Note: the PDK is modified. The flow below ran on ASAP7 with modified .lib files, in which the cells' delays, pin capacitances and power were randomly rescaled. The results are therefore not those of the original ASAP7. The other PDK files (.lef, .gds, wire RC) are unchanged.

===== config.mk =====
export PLATFORM = asap7
export DESIGN_NAME = demux_stream_ctrl
export DESIGN_NICKNAME = d
export VERILOG_FILES = /design/src/rtl/demux_stream_ctrl.sv
export SDC_FILE = /design/constraint.sdc
export NUM_CORES = 1
export LEC_CHECK = 0
export BUFFER_PORTS_ARGS = -buffer_cell BUFx2_ASAP7_75t_R
export CAP_MARGIN = 20
export CORE_UTILIZATION = 57
export CORNER = TC
export CTS_CLUSTER_DIAMETER = 8
export DETAILED_ROUTE_END_ITERATION = 10
export MAX_ROUTING_LAYER = M5
export PLACE_DENSITY = 0.81
export SYNTH_ARGS = -nofsm -noshare
export SYNTH_HDL_FRONTEND = slang
export SYNTH_SLANG_ARGS = --single-unit
export TC_NLDM_LIB_FILES = /design/modified/asap7sc7p5t_AO_RVT_TT_nldm_211120.lib /design/modified/asap7sc7p5t_INVBUF_RVT_TT_nldm_220122.lib /design/modified/asap7sc7p5t_OA_RVT_TT_nldm_211120.lib /design/modified/asap7sc7p5t_SIMPLE_RVT_TT_nldm_211120.lib /design/modified/asap7sc7p5t_SEQ_RVT_TT_nldm_220123.lib

===== constraint.sdc =====
# times in ps, capacitances in fF
create_clock -name clk -period 345 [get_ports clk]
set_input_delay 34.5 -clock clk [delete_from_list [all_inputs] [get_ports clk]]
set_output_delay 34.5 -clock clk [all_outputs]
set_load 2 [all_outputs]

===== src/rtl/demux_stream_ctrl.sv =====
// Stream controller feeding a 1-to-4 demux: one-entry registered output stage with 1-cycle latency.
// in_ready drops only while the held item's selected channel refuses it; per-channel saturating counters.
module demux_stream_ctrl #(
    parameter int WIDTH = 8,
    parameter int CNT_W = 8
) (
    input  logic             clk,
    input  logic             rst,
    input  logic             in_valid,
    output logic             in_ready,
    input  logic [WIDTH-1:0] in_data,
    input  logic [1:0]       in_dest,
    input  logic             auto_mode,
    output logic [3:0]       out_valid,
    input  logic [3:0]       out_ready,
    output logic [WIDTH-1:0] out_data,
    output logic             s1,
    output logic             s0,
    input  logic             clr_cnt,
    input  logic [1:0]       cnt_sel,
    output logic [CNT_W-1:0] cnt_out
);

    typedef enum logic {
        IDLE = 1'b0,
        FULL = 1'b1
    } state_t;

    localparam logic [CNT_W-1:0] CNT_MAX = {CNT_W{1'b1}};

    state_t           state;
    logic             busy;
    logic [1:0]       sel;
    logic [1:0]       rr_ptr;
    logic             xfer_out;
    logic             xfer_in;
    logic [CNT_W-1:0] cnt [4];

    assign busy     = (state == FULL);
    // Only the selected channel's ready matters; this combinational path gives full throughput.
    assign xfer_out = busy & out_ready[sel];
    assign in_ready = ~busy | xfer_out;
    assign xfer_in  = in_valid & in_ready;

    assign out_valid = busy ? (4'b0001 << sel) : 4'b0000;
    assign s1        = sel[1];
    assign s0        = sel[0];
    assign cnt_out   = cnt[cnt_sel];

    always_ff @(posedge clk) begin
        if (rst) begin
            state    <= IDLE;
            sel      <= 2'd0;
            rr_ptr   <= 2'd0;
            out_data <= '0;
        end else begin
            case (state)
                IDLE: begin
                    if (xfer_in) begin
                        state    <= FULL;
                        out_data <= in_data;
                        sel      <= auto_mode ? rr_ptr : in_dest;
                        if (auto_mode) begin
                            rr_ptr <= rr_ptr + 2'd1;
                        end
                    end
                end
                FULL: begin
                    // A capture on the draining cycle replaces the item with no bubble.
                    if (xfer_in) begin
                        out_data <= in_data;
                        sel      <= auto_mode ? rr_ptr : in_dest;
                        if (auto_mode) begin
                            rr_ptr <= rr_ptr + 2'd1;
                        end
                    end else if (xfer_out) begin
                        state <= IDLE;
                    end
                end
                default: state <= IDLE;
            endcase
        end
    end

    always_ff @(posedge clk) begin
        if (rst || clr_cnt) begin
            for (int k = 0; k < 4; k++) begin
                cnt[k] <= '0;
            end
        end else if (xfer_out && (cnt[sel] != CNT_MAX)) begin
            cnt[sel] <= cnt[sel] + CNT_W'(1);
        end
    end

endmodule


===== asap7_excerpts/config.mk =====
# Some lines of asap7/config.mk
# The design's config.mk overrides what is set with ?=.
export DONT_USE_CELLS          = *x1p*_ASAP7* *xp*_ASAP7*
export DONT_USE_CELLS          += SDF* ICG*
export IO_PLACER_H             ?= M4
export IO_PLACER_V             ?= M5
export MIN_ROUTING_LAYER       ?= M2
export MIN_CLK_ROUTING_LAYER   ?= M4
export MAX_ROUTING_LAYER       ?= M7

===== asap7_excerpts/tech.lef =====
# Some lines of asap7/lef/asap7_tech_1x_201209.lef
LAYER M1
  TYPE ROUTING ;
  DIRECTION VERTICAL ;
  PITCH 0.036 ;
  WIDTH 0.018 ;
END M1
LAYER M2
  TYPE ROUTING ;
  DIRECTION HORIZONTAL ;
  WIDTH 0.018 ;
  PITCH 0.045 0.036 ;
END M2
LAYER M3
  TYPE ROUTING ;
  DIRECTION VERTICAL ;
  PITCH 0.036 ;
  WIDTH 0.018 ;
END M3
LAYER M4
  TYPE ROUTING ;
  DIRECTION HORIZONTAL ;
  PITCH 0.048 ;
  WIDTH 0.024 ;
END M4
LAYER M5
  TYPE ROUTING ;
  DIRECTION VERTICAL ;
  PITCH 0.048 ;
  WIDTH 0.024 ;
END M5
LAYER M6
  TYPE ROUTING ;
  DIRECTION HORIZONTAL ;
  PITCH 0.064 ;
  WIDTH 0.032 ;
END M6
LAYER M7
  TYPE ROUTING ;
  DIRECTION VERTICAL ;
  PITCH 0.064 ;
  WIDTH 0.032 ;
  TYPE ROUTING ;
  DIRECTION VERTICAL ;
END M7
# Some lines of asap7/lef/asap7sc7p5t_28_R_1x_220121a.lef
SITE asap7sc7p5t
  CLASS CORE ;
  SIZE 0.054 BY 0.270 ;
END asap7sc7p5t

===== asap7_excerpts/setRC.tcl =====
# Some lines of asap7/setRC.tcl
# Resistance in kohm and capacitance in fF, per um of wire. Final timing uses extracted values instead.
set_layer_rc -layer M2 -resistance 4.62311E-02 -capacitance 1.84542E-01
set_layer_rc -layer M3 -resistance 3.63251E-02 -capacitance 1.53955E-01
set_layer_rc -layer M4 -resistance 2.03083E-02 -capacitance 1.89434E-01
set_layer_rc -layer M5 -resistance 1.93005E-02 -capacitance 1.71593E-01
set_layer_rc -layer M6 -resistance 1.18619E-02 -capacitance 1.76146E-01
set_layer_rc -layer M7 -resistance 1.25311E-02 -capacitance 1.47030E-01
set_wire_rc -signal -resistance 3.23151E-02 -capacitance 1.73323E-01
set_wire_rc -clock -resistance 5.13971E-02 -capacitance 1.44549E-01

===== asap7_excerpts/modified/cells.lib =====
/* Modified .lib (not the original ASAP7 values) */
/* An excerpt, not the whole library; the values are the modified ones that the flow read. Cells:
   for some kinds of gate, the type with the most instances after synthesis of run 1. It also covers
   part of the worst setup path after layout of run 1. Some of that path's arcs have their delay
   table, with only the index points near the path's slews and loads. Where several tables fit an
   arc's edges, the slowest sets its delay; tables that set no delay on this path are left out. The
   other tables are samples, cut to their first index points. All files have the units and
   conditions of the first. Everything else is left out. */
/* /design/modified/asap7sc7p5t_AO_RVT_TT_nldm_211120.lib (modified) */
library (asap7sc7p5t_AO_RVT_TT_nldm_211120) {
  delay_model : table_lookup;
  capacitive_load_unit (1,ff);
  leakage_power_unit : "1pW";
  time_unit : "1ps";
  voltage_unit : "1V";
  nom_voltage : 0.7;
  lu_table_template (delay_template_7x7_x1) {
    variable_1 : input_net_transition;
    variable_2 : total_output_net_capacitance;
  }
  cell (AO21x1_ASAP7_75t_R) {
    area : 0.08748;
    leakage_power () {
      value : 167.44;
    }
    pin (Y) {
      direction : output;
      function : "(A1 * A2) + (B)";
    }
    pin (A1) {
      direction : input;
      capacitance : 0.594947;
    }
    pin (A2) {
      direction : input;
      capacitance : 0.609921;
    }
    pin (B) {
      direction : input;
      capacitance : 0.610689;
    }
  }
  cell (AO21x2_ASAP7_75t_R) {
    area : 0.10206;
    pin (Y) {
      direction : output;
      function : "(A1 * A2) + (B)";
      timing () {
        related_pin : "A1";
        timing_sense : positive_unate;
        timing_type : combinational;
        cell_rise (delay_template_7x7_x1) {
          index_1 ("20, 40");
          index_2 ("1.44, 2.88");
          values ( \
            "22.2384, 25.6554", \
            "25.8304, 29.3373" \
          );
        }
      }
      timing () {
        related_pin : "B";
        timing_sense : positive_unate;
        timing_type : combinational;
        when : "(!A1 * A2)";
        cell_fall (delay_template_7x7_x1) {
          index_1 ("5, 10, 20, 40");
          index_2 ("5.76, 11.52");
          values ( \
            "32.5316, 42.0086", \
            "33.7129, 43.1928", \
            "36.1441, 45.6234", \
            "40.7019, 50.2099" \
          );
        }
      }
    }
    pin (A1) {
      direction : input;
      capacitance : 0.595283;
    }
    pin (A2) {
      direction : input;
      capacitance : 0.611826;
    }
    pin (B) {
      direction : input;
      capacitance : 0.612517;
    }
  }
}
/* /design/modified/asap7sc7p5t_INVBUF_RVT_TT_nldm_220122.lib (modified) */
library (asap7sc7p5t_INVBUF_RVT_TT_nldm_211120) {
  lu_table_template (delay_template_7x7_x1) {
    variable_1 : input_net_transition;
    variable_2 : total_output_net_capacitance;
  }
  cell (BUFx2_ASAP7_75t_R) {
    area : 0.0729;
    leakage_power () {
      value : 212.825;
    }
    pin (Y) {
      direction : output;
      function : "A";
      timing () {
        related_pin : "A";
        timing_sense : positive_unate;
        timing_type : combinational;
        cell_rise (delay_template_7x7_x1) {
          index_1 ("5, 10, 20");
          index_2 ("1.44, 2.88");
          values ( \
            "15.5966, 18.6502", \
            "17.2338, 20.2232", \
            "20.209, 23.2187" \
          );
        }
      }
    }
    pin (A) {
      direction : input;
      capacitance : 0.65182;
    }
  }
  cell (INVx1_ASAP7_75t_R) {
    area : 0.04374;
    leakage_power () {
      value : 45.5313;
    }
    pin (Y) {
      direction : output;
      function : "!A";
      timing () {
        related_pin : "A";
        timing_sense : negative_unate;
        timing_type : combinational;
        cell_fall (delay_template_7x7_x1) {
          index_1 ("20, 40, 80, 160");
          index_2 ("1.44, 2.88, 5.76");
          values ( \
            "8.82704, 12.1451, 18.28", \
            "11.7629, 16.2249, 23.1323", \
            "15.6538, 21.9098, 31.114", \
            "20.6177, 29.2812, 42.0607" \
          );
        }
      }
    }
    pin (A) {
      direction : input;
      capacitance : 0.731515;
    }
  }
}
/* /design/modified/asap7sc7p5t_OA_RVT_TT_nldm_211120.lib (modified) */
library (asap7sc7p5t_OA_RVT_TT_nldm_211120) {
  lu_table_template (delay_template_7x7_x1) {
    variable_1 : input_net_transition;
    variable_2 : total_output_net_capacitance;
  }
  power_lut_template (power_template_7x7_x1) {
    variable_1 : input_transition_time;
    variable_2 : total_output_net_capacitance;
  }
  cell (OA211x2_ASAP7_75t_R) {
    area : 0.11664;
    leakage_power () {
      value : 293.125;
    }
    pin (Y) {
      direction : output;
      function : "(A1 * B * C) + (A2 * B * C)";
      timing () {
        related_pin : "C";
        timing_sense : positive_unate;
        timing_type : combinational;
        when : "(A1 * A2 * B)";
        cell_fall (delay_template_7x7_x1) {
          index_1 ("20, 40");
          index_2 ("1.44, 2.88");
          values ( \
            "23.1572, 25.398", \
            "27.3757, 29.6132" \
          );
        }
      }
      internal_power () {
        related_pin : "C";
        when : "(!A1 * A2 * B)";
        rise_power (power_template_7x7_x1) {
          index_1 ("5, 10, 20");
          index_2 ("1.44, 2.88");
          values ( \
            "0.257256, 0.265706", \
            "0.254561, 0.263202", \
            "0.252642, 0.26062" \
          );
        }
      }
    }
    pin (A1) {
      direction : input;
      capacitance : 0.527139;
    }
    pin (A2) {
      direction : input;
      capacitance : 0.558261;
    }
    pin (B) {
      direction : input;
      capacitance : 0.425317;
    }
    pin (C) {
      direction : input;
      capacitance : 0.43681;
    }
  }
}
/* /design/modified/asap7sc7p5t_SIMPLE_RVT_TT_nldm_211120.lib (modified) */
library (asap7sc7p5t_SIMPLE_RVT_TT_nldm_211120) {
  lu_table_template (delay_template_7x7_x1) {
    variable_1 : input_net_transition;
    variable_2 : total_output_net_capacitance;
  }
  power_lut_template (power_template_7x7_x1) {
    variable_1 : input_transition_time;
    variable_2 : total_output_net_capacitance;
  }
  cell (AND3x1_ASAP7_75t_R) {
    area : 0.08748;
    leakage_power () {
      value : 126.958;
    }
    pin (Y) {
      direction : output;
      function : "(A * B * C)";
      timing () {
        related_pin : "A";
        timing_sense : positive_unate;
        timing_type : combinational;
        cell_rise (delay_template_7x7_x1) {
          index_1 ("5, 10");
          index_2 ("0.72, 1.44");
          values ( \
            "19.4938, 22.8602", \
            "20.6471, 24.0555" \
          );
        }
      }
    }
    pin (A) {
      direction : input;
      capacitance : 0.631038;
    }
    pin (B) {
      direction : input;
      capacitance : 0.591726;
    }
    pin (C) {
      direction : input;
      capacitance : 0.59095;
    }
  }
  cell (NAND2x1_ASAP7_75t_R) {
    area : 0.08748;
    leakage_power () {
      value : 147.802;
    }
    pin (Y) {
      direction : output;
      function : "(!A) + (!B)";
      internal_power () {
        related_pin : "B";
        rise_power (power_template_7x7_x1) {
          index_1 ("5, 10");
          index_2 ("0.72, 1.44");
          values ( \
            "0.22104, 0.229833", \
            "0.212344, 0.219233" \
          );
        }
      }
    }
    pin (A) {
      direction : input;
      capacitance : 0.970379;
    }
    pin (B) {
      direction : input;
      capacitance : 0.970524;
    }
  }
  cell (NAND2x2_ASAP7_75t_R) {
    area : 0.1458;
    pin (Y) {
      direction : output;
      function : "(!A) + (!B)";
      timing () {
        related_pin : "B";
        timing_sense : negative_unate;
        timing_type : combinational;
        cell_rise (delay_template_7x7_x1) {
          index_1 ("20, 40, 80");
          index_2 ("5.76, 11.52");
          values ( \
            "13.9089, 20.9523", \
            "18.3501, 25.6272", \
            "24.9548, 34.1617" \
          );
        }
      }
    }
    pin (A) {
      direction : input;
      capacitance : 1.88361;
    }
    pin (B) {
      direction : input;
      capacitance : 1.99873;
    }
  }
  cell (NOR2x1_ASAP7_75t_R) {
    area : 0.08748;
    leakage_power () {
      value : 128.839;
    }
    pin (Y) {
      direction : output;
      function : "(!A * !B)";
      timing () {
        related_pin : "A";
        timing_sense : negative_unate;
        timing_type : combinational;
        cell_rise (delay_template_7x7_x1) {
          index_1 ("5, 10, 20");
          index_2 ("0.72, 1.44, 2.88");
          values ( \
            "5.12787, 6.67802, 9.73183", \
            "5.95863, 7.52101, 10.5907", \
            "7.27763, 9.01616, 12.1023" \
          );
        }
      }
    }
    pin (A) {
      direction : input;
      capacitance : 0.901224;
    }
    pin (B) {
      direction : input;
      capacitance : 0.915462;
    }
  }
  cell (OR2x2_ASAP7_75t_R) {
    area : 0.08748;
    leakage_power () {
      value : 222.275;
    }
    pin (Y) {
      direction : output;
      function : "(A) + (B)";
    }
    pin (A) {
      direction : input;
      capacitance : 0.516851;
    }
    pin (B) {
      direction : input;
      capacitance : 0.531179;
    }
  }
  cell (OR3x1_ASAP7_75t_R) {
    area : 0.08748;
    pin (Y) {
      direction : output;
      function : "(A) + (B) + (C)";
      timing () {
        related_pin : "C";
        timing_sense : positive_unate;
        timing_type : combinational;
        cell_fall (delay_template_7x7_x1) {
          index_1 ("20, 40, 80");
          index_2 ("1.44, 2.88");
          values ( \
            "27.1084, 31.7303", \
            "30.0125, 34.6665", \
            "34.2516, 39.0672" \
          );
        }
      }
    }
    pin (A) {
      direction : input;
      capacitance : 0.603339;
    }
    pin (B) {
      direction : input;
      capacitance : 0.564123;
    }
    pin (C) {
      direction : input;
      capacitance : 0.564415;
    }
  }
  cell (XNOR2x2_ASAP7_75t_R) {
    area : 0.16038;
    leakage_power () {
      value : 309.863;
    }
    pin (Y) {
      direction : output;
      function : "(A * B) + (!A * !B)";
      timing () {
        related_pin : "A";
        timing_sense : positive_unate;
        timing_type : combinational;
        when : "B";
        cell_rise (delay_template_7x7_x1) {
          index_1 ("5, 10");
          index_2 ("1.44, 2.88");
          values ( \
            "19.4394, 22.72", \
            "20.4643, 23.7446" \
          );
        }
      }
    }
    pin (A) {
      direction : input;
      capacitance : 1.02129;
    }
    pin (B) {
      direction : input;
      capacitance : 0.987365;
    }
  }
}
/* /design/modified/asap7sc7p5t_SEQ_RVT_TT_nldm_220123.lib (modified) */
library (asap7sc7p5t_SEQ_RVT_TT_nldm_220123) {
  lu_table_template (delay_template_7x7) {
    variable_1 : input_net_transition;
    variable_2 : total_output_net_capacitance;
  }
  power_lut_template (passive_power_template_7x1) {
    variable_1 : input_transition_time;
  }
  cell (DFFHQNx1_ASAP7_75t_R) {
    area : 0.2916;
    leakage_power () {
      value : 234.332;
    }
    pin (QN) {
      direction : output;
      function : "IQN";
      timing () {
        related_pin : "CLK";
        timing_sense : non_unate;
        timing_type : rising_edge;
        cell_rise (delay_template_7x7) {
          index_1 ("20, 40");
          index_2 ("5.76, 11.52");
          values ( \
            "56.1553, 73.1722", \
            "60.0465, 77.0731" \
          );
        }
      }
    }
    pin (CLK) {
      direction : input;
      capacitance : 0.512715;
      internal_power () {
        when : "(!D * !QN)";
        fall_power (passive_power_template_7x1) {
          index_1 ("5, 10");
          values ( \
            "0.585314, 0.581813" \
          );
        }
      }
    }
    pin (D) {
      direction : input;
      capacitance : 0.603528;
    }
    ff (IQN,IQNN) {
      clocked_on : "CLK";
      next_state : "!D";
    }
  }
}

Results with the modified .lib:
-- After elaboration in Yosys (flattened, before gate mapping)
Memories as Yosys holds them, arrays and structs flattened. A register that Yosys moved wholly into a read port is not among the register bits.
Index checks and enable logic that the tools add are counted.
- flip-flop bits (word level): 13
- memory bits (writable): 32
- input bits: 21
- word-level logic and storage cells: 40
- memories kept: 1
- memories (name ; depth ; width ; rd ports ; clocked after Yosys merged registers in ; write ports ; RTL line ; RTL):
    cnt ; 4 ; 8 ; 2 ; 1 ; 4 ; 37 ; logic [CNT_W-1:0] cnt [4];
- add/sub/neg operators: 2
- magnitude comparators: 1
- equality and inequality tests: 1
- shifts and indexed selects: 1
- multiplexer cells: 22
- bitwise operators: 4
- reductions and logical operators: 4
- operators by type and width (operator ; number):
    $mux W8 ; 2
    $mux W2 ; 7
    $mux W1 ; 10
    $add A8 B1 Y8 const B ; 1
    $ne A8 B8 Y1 const B ; 1
    $reduce_or A8 Y1 ; 1
    $mux W4 ; 1
    $shl A1 B2 Y4 const A ; 1
    $lt A2 B3 Y1 const B ; 1
    $add A2 B1 Y2 const B ; 1
    $and A1 B1 Y1 ; 2
    $bmux W1 S2 ; 1
    $pmux W1 S2 ; 1
    $reduce_and A2 Y1 ; 1
    $logic_and A1 B1 Y1 ; 1
    $logic_or A1 B1 Y1 ; 1
    $not A1 Y1 ; 1
    $or A1 B1 Y1 ; 1

-- Longest topological paths before layout
Gate-level depths: netlist of run 1.
- depth in word-level cells: 9
- mapped depth: 9
- mapped depth without buffers: 7

-- Worst setup path before layout of run 1
Ideal clock, no wire load.
- path kind: register to register
- start: register sel[1]
- end: memory cnt[3][3]
- arrival time: 245.0 ps
- required time: 332.8 ps
- setup slack: 87.9 ps
- cell stages (with the launch flop): 9
- path buffers: 2
- period minus slack after synthesis: 257.1 ps
- cells stage by stage: DFFHQNx1 -> BUFx6f -> OA211x2 -> OR5x1 -> BUFx6f -> OR3x1 -> AO21x2 -> NAND2x2 -> AO21x2
- RTL lines (what ; RTL line ; RTL):
    from (decl) ; 33 ; logic [1:0] sel;
    from (signal assigned) ; 62 ; sel <= auto_mode ? rr_ptr : in_dest;
    from (signal assigned) ; 72 ; sel <= auto_mode ? rr_ptr : in_dest;
    to (decl) ; 37 ;

-- Cells and area after synthesis of run 1, for the excerpt's cell types
- cells by type (cell type ; number ; area of all instances (µm²)):
    DFFHQNx1 ; 47 ; 13.705
    INVx1 ; 45 ; 1.968
    NAND2x1 ; 38 ; 3.324
    AO21x1 ; 35 ; 3.062
    OA211x2 ; 31 ; 3.616
    NOR2x1 ; 25 ; 2.187
    BUFx2 ; 11 ; 0.802
    AND3x1 ; 10 ; 0.875
    OR2x2 ; 6 ; 0.525
    OR3x1 ; 6 ; 0.525
    AO21x2 ; 5 ; 0.510
    XNOR2x2 ; 4 ; 0.642
    NAND2x2 ; 1 ; 0.146
    types not in the excerpt (14) ; 46 ; 6.036
    total ; 310 ; 37.923

-- Cell delays on the worst setup path of the routed design of run 1
Loads are pin plus wire capacitance. Wire resistance can move a delay away from a plain table lookup.
- path kind: register to register
- clock arrival at the launching flip-flop: 53.7 ps
- arc by arc (cell type ; arc ; edge in and out ; input wire delay (ps) ; slew at the input (ps) ; fanout ; output load (fF) ; cell delay (ps) ; arrival at the output (ps)):
    DFFHQNx1 ; CLK->QN ; rise->rise ; 0.0 ; 39.1 ; 11 ; 8.42 ; 67.3 ; 121.0
    INVx1 ; A->Y ; rise->fall ; 0.5 ; 62.4 ; 4 ; 3.10 ; 20.0 ; 141.5
    OA211x2 ; C->Y ; fall->fall ; 0.2 ; 23.4 ; 2 ; 1.61 ; 24.1 ; 165.8
    OR5x1 ; D->Y ; fall->fall ; 0.1 ; 8.8 ; 10 ; 8.16 ; 59.9 ; 225.8
    OR3x1 ; C->Y ; fall->fall ; 0.8 ; 54.9 ; 2 ; 2.02 ; 33.4 ; 260.0
    AO21x2 ; B->Y ; fall->fall ; 0.1 ; 17.4 ; 6 ; 6.71 ; 36.6 ; 296.7
    NAND2x2 ; B->Y ; fall->rise ; 0.9 ; 28.7 ; 8 ; 9.21 ; 19.8 ; 317.3
    AO21x2 ; A1->Y ; rise->rise ; 0.9 ; 36.6 ; 1 ; 0.65 ; 23.3 ; 341.5
- arrival time: 341.5 ps
- required time: 389.7 ps
- setup slack: 48.2 ps

Results with the modified .lib:
==> parameters.txt, run 1 <==
Parameter                              Value

Synth
  Most used flip-flop cell after synthesis    DFFHQNx1
  Post-synthesis compound-gate area fraction    0.306
  Library cells used by synthesis    27
  Synthesized instance count    310
  Top cells by instance count after synthesis    DFFHQNx1 (47), INVx1 (45), NAND2x1 (38)
  Nets in the synthesized netlist    331
  Total of flip-flops plus latches after synthesis    47
  Synthesized-area fraction occupied by xor and xnor cells    0.0211
  Synth warnings    1
  Most frequently used cell type in the post-synthesis netlist    DFFHQNx1
  Asr flop ratio synth    0
  Simple logic cell fraction of the synthesized area    0.226
  Top-area cell type share of the netlist area    0.361
  Synthesized-area fraction occupied by adder cells    0
  Share of the yosys chip area belonging to registers    0.361
  Combinational family with the most area after synthesis    compound AO/OA/AOI/OAI gates
  Post-synthesis area per instance    0.122 um^2
  Cells taking the most area after synthesis    DFFHQNx1 (36%), OA211x2 (9.5%), NAND2x1 (8.8%)
  Yosys top cell by area    DFFHQNx1
  Netlist area before placement    37.9 um^2

STA
  Number of pins exceeding their max-slew limit in the final report    0
  Unrepaired setup endpoints after global routing    no
  Final clock period utilization by the worst path    0.860
  Worst-Margin Slew    125 ps
  Slew margin rel.    0.608
  Achievable clock frequency    3.37 GHz
  Setup TNS    0 ps
  Time the final worst path needs with I/O delays and setup    297 ps
  Worst-case hold slack    7.19 ps
  Final Hold Fails    0
  Total of endpoints with negative setup slack in the final report    0
  Skew final    5.34 ps

Hold path
  Cell depth of the worst hold path    4
  Worst hold path type    in -> reg

CTS
  Number of clock sinks    47
  Number of H-tree levels    2
  Clock Latency Late Sink    54 ps
  Clock transition at the register clock pins on the worst setup and hold paths after CTS    39 ps
  CTS Buffer Depth    2
  Root Buffer    BUFx2
  Number of CTS-inserted buffers    5
  CTS tree    done

Job
  Count of maximum capacitance violations    0

Global routing
  First-pass GRT wire length    1.24 mm
  Pin count of the biggest net entering global routing    33
  Number of global-route vias before repair    2,630
  Total global routing track utilization    0.124
  Overflow left after global routing    0

Worst setup path
  Required time at the endpoint of the critical path    390 ps
  Instance count on the critical path    7
  Cells along the critical path    INVx1 -> OA211x2 -> OR5x1 -> OR3x1 -> AO21x2 -> NAND2x2 -> AO21x2
  Highest net fanout along the worst path    11
  Slowest stage cell, crit path    DFFHQNx1
  WP data arrival    342 ps
  Most used cell, CP    AO21x2
  Length in cells of the worst reg-to-reg path    7
  Worst setup path category    reg -> reg
  Category of cells accounting for the largest share of critical-path delay    simple AND/OR/NAND/NOR gates
  Worst path buffer plus inverter count    1
  Critical Path Max Stage Delay    67 ps
  Nature of the critical path endpoint    flop
  Setup crit start kind    flop

Floorplanning
  Die Outline Area    103 um^2
  Core area    63.4 um^2
  Std-Cell Rows    29
  Die outline width    10.2 um
  Count of pins on the block boundary    44
  Initial Util    0.598
  Chip height    10.2 um

Route
  DRC viols    0
  Detailed-route via count    2,829
  Routed WL per cell    1.83 um
  Sum of routed wire segments on M2    288 um
  Number of nets still failing antenna checks after routing    0
  Number of DRC markers after the initial detailed-route iteration    87
  Final routed wirelength across all metal layers    759 um
  M3 wire length    356 um
  Detailed-routed wire length on M4    85 um
  Iteration count of the initial detailed-routing pass    4
  Avg Vias per Cell    6.82

Finish
  Total inserted antenna cells    0
  Fraction of the core area covered by cells at the end of the flow    0.679
  Area added between synthesis and finish    13.6%
  Share of cells above drive strength 1    0.339
  Net count, final    377

Pwr
  Power Total    329 uW
  VDD IR max    0.00177 V
  Static leakage power    0.0525 uW
  Power Density    7630 nW/um^2

Placed design
  Port Buf Inserts    43
  Detailed placement HPWL    565 um
  Final weighted congestion in routability-driven placement    0.602

Status
  Run status    finished, final reports clean
==> state kept, by name, indices dropped and copies added, names as in the netlist, named ones only <==
signal / count
cnt: 32
out_data: 8
rr_ptr: 2
sel: 2
busy: 1
==> layer usage <==
metal | part of all wire | track usage | up-vias
M1 | - | - | 1152
M6 | 0 | - | 0
M2 | 0.38 | 0.229 | 1458
M5 | 0.037 | 0.0298 | 0
M7 | 0 | - | -
M3 | 0.47 | 0.179 | 185
M4 | 0.11 | 0.0266 | 34
==> cells in the final DEF, fill, tap and decap left out, types with 5 or more instances in the layout <==
| master | netlist | final |
|---|---|---|
| OAI22x1 | 16 | 16 |
| NOR2x1 | 25 | 25 |
| BUFx2 | 11 | 60 |
| OR2x2 | 6 | 6 |
| OAI21x1 | 5 | 5 |
| NAND2x1 | 38 | 38 |
| AO21x1 | 35 | 35 |
| AND2x2 | 5 | 5 |
| AO21x2 | 5 | 5 |
| OR3x1 | 6 | 6 |
| DFFHQNx1 | 47 | 47 |
| INVx1 | 45 | 45 |
| OA211x2 | 31 | 31 |
| AND3x1 | 10 | 10 |
==> cell families after synthesis <==
| logic type | Yosys count |
|---|---|
| xor+xnor | 5 |
| buf+inv | 60 |
| simple gates | 94 |
| compound gates | 104 |
| flops | 47 |
==> through the flow <==
step	area, um^2	cells	worst slack [ps]
global placement	41.6	397	59.0
detailed placement	41.6	397	54.3
global route	43.1	415	37.0
CTS	43.1	415	49.1
finish	43.1	415	48.2
floorplan	37.9	310	87.9
==> report_power, final <==
| group | leakage [uW] | internal, uW | switching, uW | total [uW] |
|---|---|---|---|---|
| registers | 0.0106 | 169 | 6.59 | 176 |
| clock network | 0.00122 | 31.5 | 53.5 | 85.0 |
| logic | 0.0406 | 31.7 | 35.9 | 67.7 |
==> final cells by class <==
cell class / count / area, um^2
inverter: 45 / 1.97
fill: 355 / 20.4
clock buffer: 8 / 0.714
timing repair buffer: 54 / 4.01
multi-input combinational: 203 / 21.0
sequential: 47 / 13.7
tap: 58 / 1.69
==> timing repair <==
action | 4_1_cts | 5_1_grt
endpoints found under the hold margin | 9 | 0
gates resized for setup | 0 | 0
setup buffers | 0 | 0
hold buffers | 10 | 0
==> worst paths after layout <==
path,slack [ps],start,end
setup reg to reg,48,sel[1],cnt[3][4]
hold reg to reg,34,cnt[3][0],cnt[3][0]
setup / recovery,48,sel[1],cnt[3][4]
hold / removal,7,in_dest[0],sel[0]
==> tightest hold or removal path: cells and delay by family <==
kind	cells	cell delay [ps]
AOI/OAI and AO/OA	2	20
buffers and inverters	1	14
and+or+nand+nor	1	7
Power figures use the tool's default switching activity.
==> run 2, diff against run 1 <==
Settings changed: CTS_BUF_LIST from default to BUFx4_ASAP7_75t_R BUFx8_ASAP7_75t_R BUFx16f_ASAP7_75t_R, GPL_TIMING_DRIVEN from default to 0.
Results with the modified .lib:
==> parameters.txt, run 2 (same netlist as run 1, synthesis figures left out) <==
Parameter                              Value

Pwr
  Power Density    7860 nW/um^2 (was 7630 nW/um^2)
  Fraction of power consumed by combinational cells    0.208 (was 0.206)
  Power spent charging and discharging nets    99.4 uW (was 96.0 uW)
  Internal    250 uW (was 233 uW)
  Part of the total power dissipated in sequential elements    0.502 (was 0.535)
  VDD IR max    0.00259 V (was 0.00177 V)
  Relative contribution of the clock network to total power    0.290 (was 0.259)
  Net Sw Frac    0.285 (was 0.292)
  Static leakage power    0.0555 uW (was 0.0525 uW)

STA
  Unrepaired setup endpoints after global routing    no (unchanged)
  Worst-Margin Slew    59.6 ps (was 125 ps)
  Final clock period utilization by the worst path    0.820 (was 0.860)
  Number of pins exceeding their max-slew limit in the final report    0 (unchanged)
  Achievable clock frequency    3.53 GHz (was 3.37 GHz)
  Worst setup margin    62.1 ps (was 48.2 ps)
  Total of endpoints with negative setup slack in the final report    0 (unchanged)
  Slew margin rel.    0.814 (was 0.608)
  Time the final worst path needs with I/O delays and setup    283 ps (was 297 ps)
  Skew final    4.16 ps (was 5.34 ps)
  Final Hold Fails    0 (unchanged)
  Setup TNS    0 ps (unchanged)
  Worst-case hold slack    9.67 ps (was 7.19 ps)

Worst setup path
  Endpoint of the most critical register-to-register path    cnt[3][3] (was cnt[3][4])
  Highest net fanout along the worst path    10 (was 11)
  Nature of the critical path endpoint    flop (unchanged)
  Setup slack on the worst flop-to-flop path    62 ps (was 48 ps)
  Setup crit start kind    flop (unchanged)
  Worst setup path category    reg -> reg (unchanged)
  Length in cells of the worst reg-to-reg path    7 (unchanged)
  Required time at the endpoint of the critical path    390 ps (about the same)
  WP data arrival    328 ps (was 342 ps)

Floorplanning
  Die outline width    10.2 um (unchanged)
  Initial Util    0.598 (unchanged)
  Die Outline Area    103 um^2 (unchanged)
  Std-Cell Rows    29 (unchanged)
  Core area    63.4 um^2 (unchanged)
  Count of pins on the block boundary    44 (unchanged)
  Chip height    10.2 um (unchanged)

CTS
  CTS tree    done (unchanged)
  Number of H-tree levels    2 (unchanged)
  Root Buffer    BUFx4 (was BUFx2)
  Number of clock sinks    47 (unchanged)
  Number of post-CTS setup repair buffers    0 (unchanged)
  Clock Latency Late Sink    54 ps (about the same)
  Clock transition at the register clock pins on the worst setup and hold paths after CTS    26 ps (was 39 ps)
  Number of CTS-inserted buffers    5 (unchanged)
  CTS Buffer Depth    2 (unchanged)

Finish
  Net count, final    391 (was 377)
  Most flops, register    cnt (unchanged)
  Registers with the highest flip-flop counts    cnt (32), out_data (8) (unchanged)
  Total inserted antenna cells    0 (unchanged)
  Area added between synthesis and finish    17.1% (was 13.6%)
  Most common library cell in the layout ignoring fill and taps    BUFx2 (unchanged)
  Fraction of the core area covered by cells at the end of the flow    0.700 (was 0.679)
  Most frequent cells in the layout    BUFx2 (64), DFFHQNx1 (47), INVx1 (45), NAND2x1 (38), AO21x1 (35) (was BUFx2 (60), DFFHQNx1 (47), INVx1 (45), NAND2x1 (38), AO21x1 (35))
  Share of cells above drive strength 1    0.364 (was 0.339)
  Post-route cell area    44.4 um^2 (was 43.1 um^2)
  Max FFs per register    32 (unchanged)

Hold path
  Worst min-delay path startpoint    in_valid (was in_dest[0])
  Cell depth of the worst hold path    4 (unchanged)
  Worst hold path type    in -> reg (unchanged)
  Hold-critical path endpoint    rr_ptr[0] (was sel[0])

Placed design
  Port Buf Inserts    43 (unchanged)
  Final weighted congestion in routability-driven placement    0.627 (was 0.602)
  Detailed placement HPWL    594 um (was 565 um)
  Post-placement cell area    42.7 um^2 (was 41.6 um^2)
  Post-Place Worst Slack    64.8 ps (was 54.3 ps)

Route
  Routed WL per cell    1.81 um (was 1.83 um)
  Avg Vias per Cell    6.78 (was 6.82)
  Number of nets still failing antenna checks after routing    0 (unchanged)
  Number of DRC markers after the initial detailed-route iteration    62 (was 87)
  Detailed-route via count    2,907 (was 2,829)
  Iteration count of the initial detailed-routing pass    4 (unchanged)
  Final routed wirelength across all metal layers    778 um (was 759 um)
  DRC viols    0 (unchanged)

Global routing
  Number of global-route vias before repair    2,758 (was 2,630)
  First-pass GRT wire length    1.26 mm (was 1.24 mm)
  Pin count of the biggest net entering global routing    15 (was 33)
  Overflow left after global routing    0 (unchanged)
  Total global routing track utilization    0.126 (was 0.124)

Status
  Run status    finished, final reports clean (unchanged)

Job
  Count of maximum capacitance violations    0 (unchanged)
-- run 2: what timing repair did --
item,CTS,global route
hold buffers,10,0
endpoints found under the hold margin,9,0
endpoints found under the setup margin,0,0
resized for setup,0,0
-- run 2: metal layers --
metal	vias to the layer above	routed length [um]	GRT usage
M6	0	0	-
M4	32	80	0.0205
M5	0	32	0.0277
M3	168	362	0.189
M2	1527	303	0.235
M1	1180	-	-
M7	-	0	-
-- run 2: how the worst max path moves through the flow --
stage,start,end,slack [ps],cells past startpoint
4_1_cts,flop,cnt[3][3],64,7
3_3_place_gp,flop,cnt[3][3],65,7
5_1_grt,flop,cnt[3][4],56,7
6_report,flop,cnt[3][3],62,7
2_1_floorplan,sel[1],cnt[3][3],88,8
3_5_place_dp,flop,cnt[0][3],65,7
-- run 2: cell type report --
cell class | count | area (um^2)
Sequential cell | 47 | 13.7
Fill cell | 354 | 19.0
Clock buffer | 7 | 0.860
Tap cell | 58 | 1.69
Timing Repair Buffer | 53 | 3.86
Multi-Input combinational cell | 203 | 21.0
Clock inverter | 1 | 0.0875
Inverter | 45 | 1.97
Buffer | 15 | 1.27
-- run 2: metrics by stage --
stage | cells | total power [uW]
global placement | 411 | 252
finish | 429 | 349
CTS | 429 | 351
global route | 429 | 358
detailed placement | 411 | 253
floorplan | 310 | 236
-- run 2: power by group through the flow --
stage	Clock (uW)	Sequential [uW]	Combinational, uW
after floorplan	0	181	54.1
after global placement	0	182	69.8
after detailed placement	0	182	70.4
after CTS	103	175	72.5
after global routing	107	176	75.9
final	101	175	72.7
-- run 2: critical path, stage by stage (launching register included) --
cell and delay, ps:
DFFHQNx1 56, BUFx3 36, AO21x1 23, AO21x1 31, AND5x2 44, AO21x2 39, AND3x1 25, AO21x2 15
==> run 3, diff against run 2 <==
Settings changed: ABC_AREA from default to 1, CORE_UTILIZATION 57 to 59, PLACE_DENSITY 0.81 to 0.82.
Clock period 345 ps to 264 ps, I/O delays scaled along.
Results with the modified .lib:
==> parameters.txt, run 3 <==
Parameter                              Value

Status
  Run status    finished, final reports clean (unchanged)

STA
  Worst-Margin Slew    63.7 ps (was 59.6 ps)
  Slew margin rel.    0.801 (was 0.814)
  Skew final    4.53 ps (was 4.16 ps)
  Worst-case hold slack    3.60 ps (was 9.67 ps)
  Achievable clock frequency    4.33 GHz
  Number of pins exceeding their max-slew limit in the final report    0 (unchanged)
  Final clock period utilization by the worst path    0.875
  Total of endpoints with negative setup slack in the final report    0 (unchanged)
  Unrepaired setup endpoints after global routing    no (unchanged)
  Time the final worst path needs with I/O delays and setup    231 ps
  Final Hold Fails    0 (unchanged)
  Setup TNS    0 ps (unchanged)

CTS
  Number of CTS-inserted buffers    5 (unchanged)
  Clock transition at the register clock pins on the worst setup and hold paths after CTS    28 ps (was 26 ps)
  CTS Buffer Depth    2 (unchanged)
  Number of clock sinks    47 (unchanged)
  Number of H-tree levels    2 (unchanged)
  CTS tree    done (unchanged)
  Root Buffer    BUFx4 (unchanged)
  Clock Latency Late Sink    55 ps (was 54 ps)
  Number of post-CTS setup repair buffers    0 (unchanged)

Synth
  Share of the yosys chip area belonging to registers    0.310 (was 0.361)
  Synth warnings    1 (unchanged)
  Netlist area before placement    44.3 um^2 (was 37.9 um^2)
  Asr flop ratio synth    0 (unchanged)
  Total of flip-flops plus latches after synthesis    47 (unchanged)
  Most used flip-flop cell after synthesis    DFFHQNx1 (unchanged)
  Yosys top cell by area    DFFHQNx1 (unchanged)
  Library cells used by synthesis    24 (was 27)
  Post-synthesis area per instance    0.119 um^2 (was 0.122 um^2)
  Cells taking the most area after synthesis    DFFHQNx1 (31%), NOR2x1 (19%), OAI21x1 (11%) (was DFFHQNx1 (36%), OA211x2 (9.5%), NAND2x1 (8.8%))
  Top-area cell type share of the netlist area    0.310 (was 0.361)
  Top cells by instance count after synthesis    NOR2x1 (94), INVx1 (53), DFFHQNx1 (47) (was DFFHQNx1 (47), INVx1 (45), NAND2x1 (38))
  Synthesized instance count    373 (was 310)
  Nets in the synthesized netlist    394 (was 331)
  Most frequently used cell type in the post-synthesis netlist    NOR2x1 (was DFFHQNx1)

Floorplanning
  Core area    71.9 um^2 (was 63.4 um^2)
  Count of pins on the block boundary    44 (unchanged)
  Die outline width    10.7 um (was 10.2 um)
  Chip height    10.7 um (was 10.2 um)
  Die Outline Area    114 um^2 (was 103 um^2)
  Std-Cell Rows    31 (was 29)
  Initial Util    0.616 (was 0.598)

Finish
  Max FFs per register    32 (unchanged)
  Number of filler cells placed in the layout    422 (was 354)
  Post-route cell area    50.8 um^2 (was 44.4 um^2)
  Most frequent cells in the layout    NOR2x1 (94), BUFx2 (57), INVx1 (53), DFFHQNx1 (47), OAI21x1 (42) (was BUFx2 (64), DFFHQNx1 (47), INVx1 (45), NAND2x1 (38), AO21x1 (35))
  Fraction of the core area covered by cells at the end of the flow    0.706 (was 0.700)
  Net count, final    455 (was 391)
  Registers with the highest flip-flop counts    cnt (32), out_data (8) (unchanged)
  Total inserted antenna cells    0 (unchanged)
  Area added between synthesis and finish    14.7% (was 17.1%)
  Share of cells above drive strength 1    0.248 (was 0.364)
  Most flops, register    cnt (unchanged)
  Most common library cell in the layout ignoring fill and taps    NOR2x1 (was BUFx2)

Worst setup path
  Highest net fanout along the worst path    9 (was 10)
  Required time at the endpoint of the critical path    238 ps (was 390 ps)
  Setup slack on the worst flop-to-flop path    40 ps (was 62 ps)
  WP data arrival    205 ps (was 328 ps)
  Category of cells accounting for the largest share of critical-path delay    flip-flops (was compound AO/OA/AOI/OAI gates)
  Cells along the critical path    INVx1 -> NAND2x2 -> OAI22x1 -> NOR2x1 -> NAND2x1 -> BUFx2 (was BUFx3 -> AO21x1 -> AO21x1 -> AND5x2 -> AO21x2 -> AND3x1 -> AO21x2)
  Worst setup path category    reg -> out (was reg -> reg)
  Endpoint of the most critical register-to-register path    cnt[1][7] (was cnt[3][3])
  Critical Path Max Stage Delay    57 ps (was 56 ps)
  Length in cells of the worst reg-to-reg path    11 (was 7)
  Slowest stage cell, crit path    DFFHQNx1 (unchanged)
  Nature of the critical path endpoint    primary output (was flop)
  Worst path buffer plus inverter count    2 (was 1)
  Setup crit start kind    flop (unchanged)

Pwr
  Power Density    8970 nW/um^2 (was 7860 nW/um^2)
  VDD IR max    0.00339 V (was 0.00259 V)
  Static leakage power    0.0643 uW (was 0.0555 uW)
  Power Total    455 uW (was 349 uW)

Placed design
  Post-placement cell area    49.2 um^2 (was 42.7 um^2)
  Port Buf Inserts    43 (unchanged)
  Detailed placement HPWL    660 um (was 594 um)
  Final weighted congestion in routability-driven placement    0.618 (was 0.627)

Route
  Final routed wirelength across all metal layers    858 um (was 778 um)
  Number of nets still failing antenna checks after routing    0 (unchanged)
  Avg Vias per Cell    6.36 (was 6.78)
  Number of DRC markers after the initial detailed-route iteration    32 (was 62)
  DRC viols    0 (unchanged)
  Iteration count of the initial detailed-routing pass    3 (was 4)
  Detailed-route via count    3,161 (was 2,907)
  Routed WL per cell    1.73 um (was 1.81 um)

Global routing
  Number of global-route vias before repair    3,103 (was 2,758)
  Total global routing track utilization    0.128 (was 0.126)
  First-pass GRT wire length    1.40 mm (was 1.26 mm)
  Pin count of the biggest net entering global routing    16 (was 15)
  Overflow left after global routing    0 (unchanged)

Job
  Count of maximum capacitance violations    0 (unchanged)

Hold path
  Worst min-delay path startpoint    clr_cnt (was in_valid)
  Hold-critical path endpoint    cnt[1][1] (was rr_ptr[0])
  Worst hold path type    in -> reg (unchanged)
  Cell depth of the worst hold path    4 (unchanged)
==> run 3: worst max path at each step <==
| stage | endpoint | startpoint | slack (ps) | depth (start not counted) |
|---|---|---|---|---|
| 5_1_grt | in_ready | sel[0] | 25 | 6 |
| 6_report | in_ready | sel[0] | 33 | 6 |
| 2_1_floorplan | cnt[1][5] | flop | 65 | 10 |
| 3_3_place_gp | cnt_out[6] | cnt_sel[0] | 43 | 7 |
| 4_1_cts | in_ready | sel[1] | 33 | 6 |
| 3_5_place_dp | cnt_out[6] | cnt_sel[0] | 42 | 7 |
==> run 3: report_power, final <==
part	internal, uW	switching [uW]
Combinational	48.7	62.1
Clock	38.9	78.3
Sequential	222	5.37
==> run 3: per-layer routing <==
layer | wire, um | GRT usage | vias to the layer above
M1 | - | - | 1318
M2 | 341 | 0.220 | 1681
M3 | 424 | 0.208 | 142
M4 | 76 | 0.0267 | 20
M5 | 16 | 0.0180 | 0
M6 | 0 | - | 0
M7 | 0 | - | -
==> run 3: metrics by stage <==
| stage | worst slack [ps] | cells |
|---|---|---|
| final | 33.1 | 497 |
| after global routing | 24.8 | 497 |
| after CTS | 33.4 | 497 |
| after detailed placement | 42.0 | 478 |
| after global placement | 43.4 | 478 |
| after floorplan | 64.6 | 373 |
==> run 3: cell type report <==
class / count / area [um^2] / share of cell area
repair buffers: 54 / 3.94 / 0.0776
clock buffers: 5 / 0.510 / 0.0101
plain buffers: 9 / 1.50 / 0.0296
well taps: 62 / 1.81 / 0.0356
flip-flops and latches: 47 / 13.7 / 0.270
inverters: 56 / 2.65 / 0.0523
multi-input cells: 261 / 26.4 / 0.520
clock inverters: 3 / 0.233 / 0.00460
==> run 3: tightest hold or removal path, cell delays in order <==
cell     delay [ps]
BUFx2            12
NOR2x1           11
OAI21x1          15
OAI21x1           6
==> run 3: kinds of logic after synthesis <==
kind of cell	share of synthesized area
DFF	0.310
and+or+nand+nor	0.295
buffers and inverters	0.0939
xor gates and xnor gates	0.0109
AOI/OAI and AO/OA	0.291
==> run 3: what timing repair did <==
| item | in CTS | in global routing |
|---|---|---|
| hold buffers | 11 | 0 |
| endpoints found under the hold margin | 9 | 0 |
| gates resized for setup | 0 | 0 |
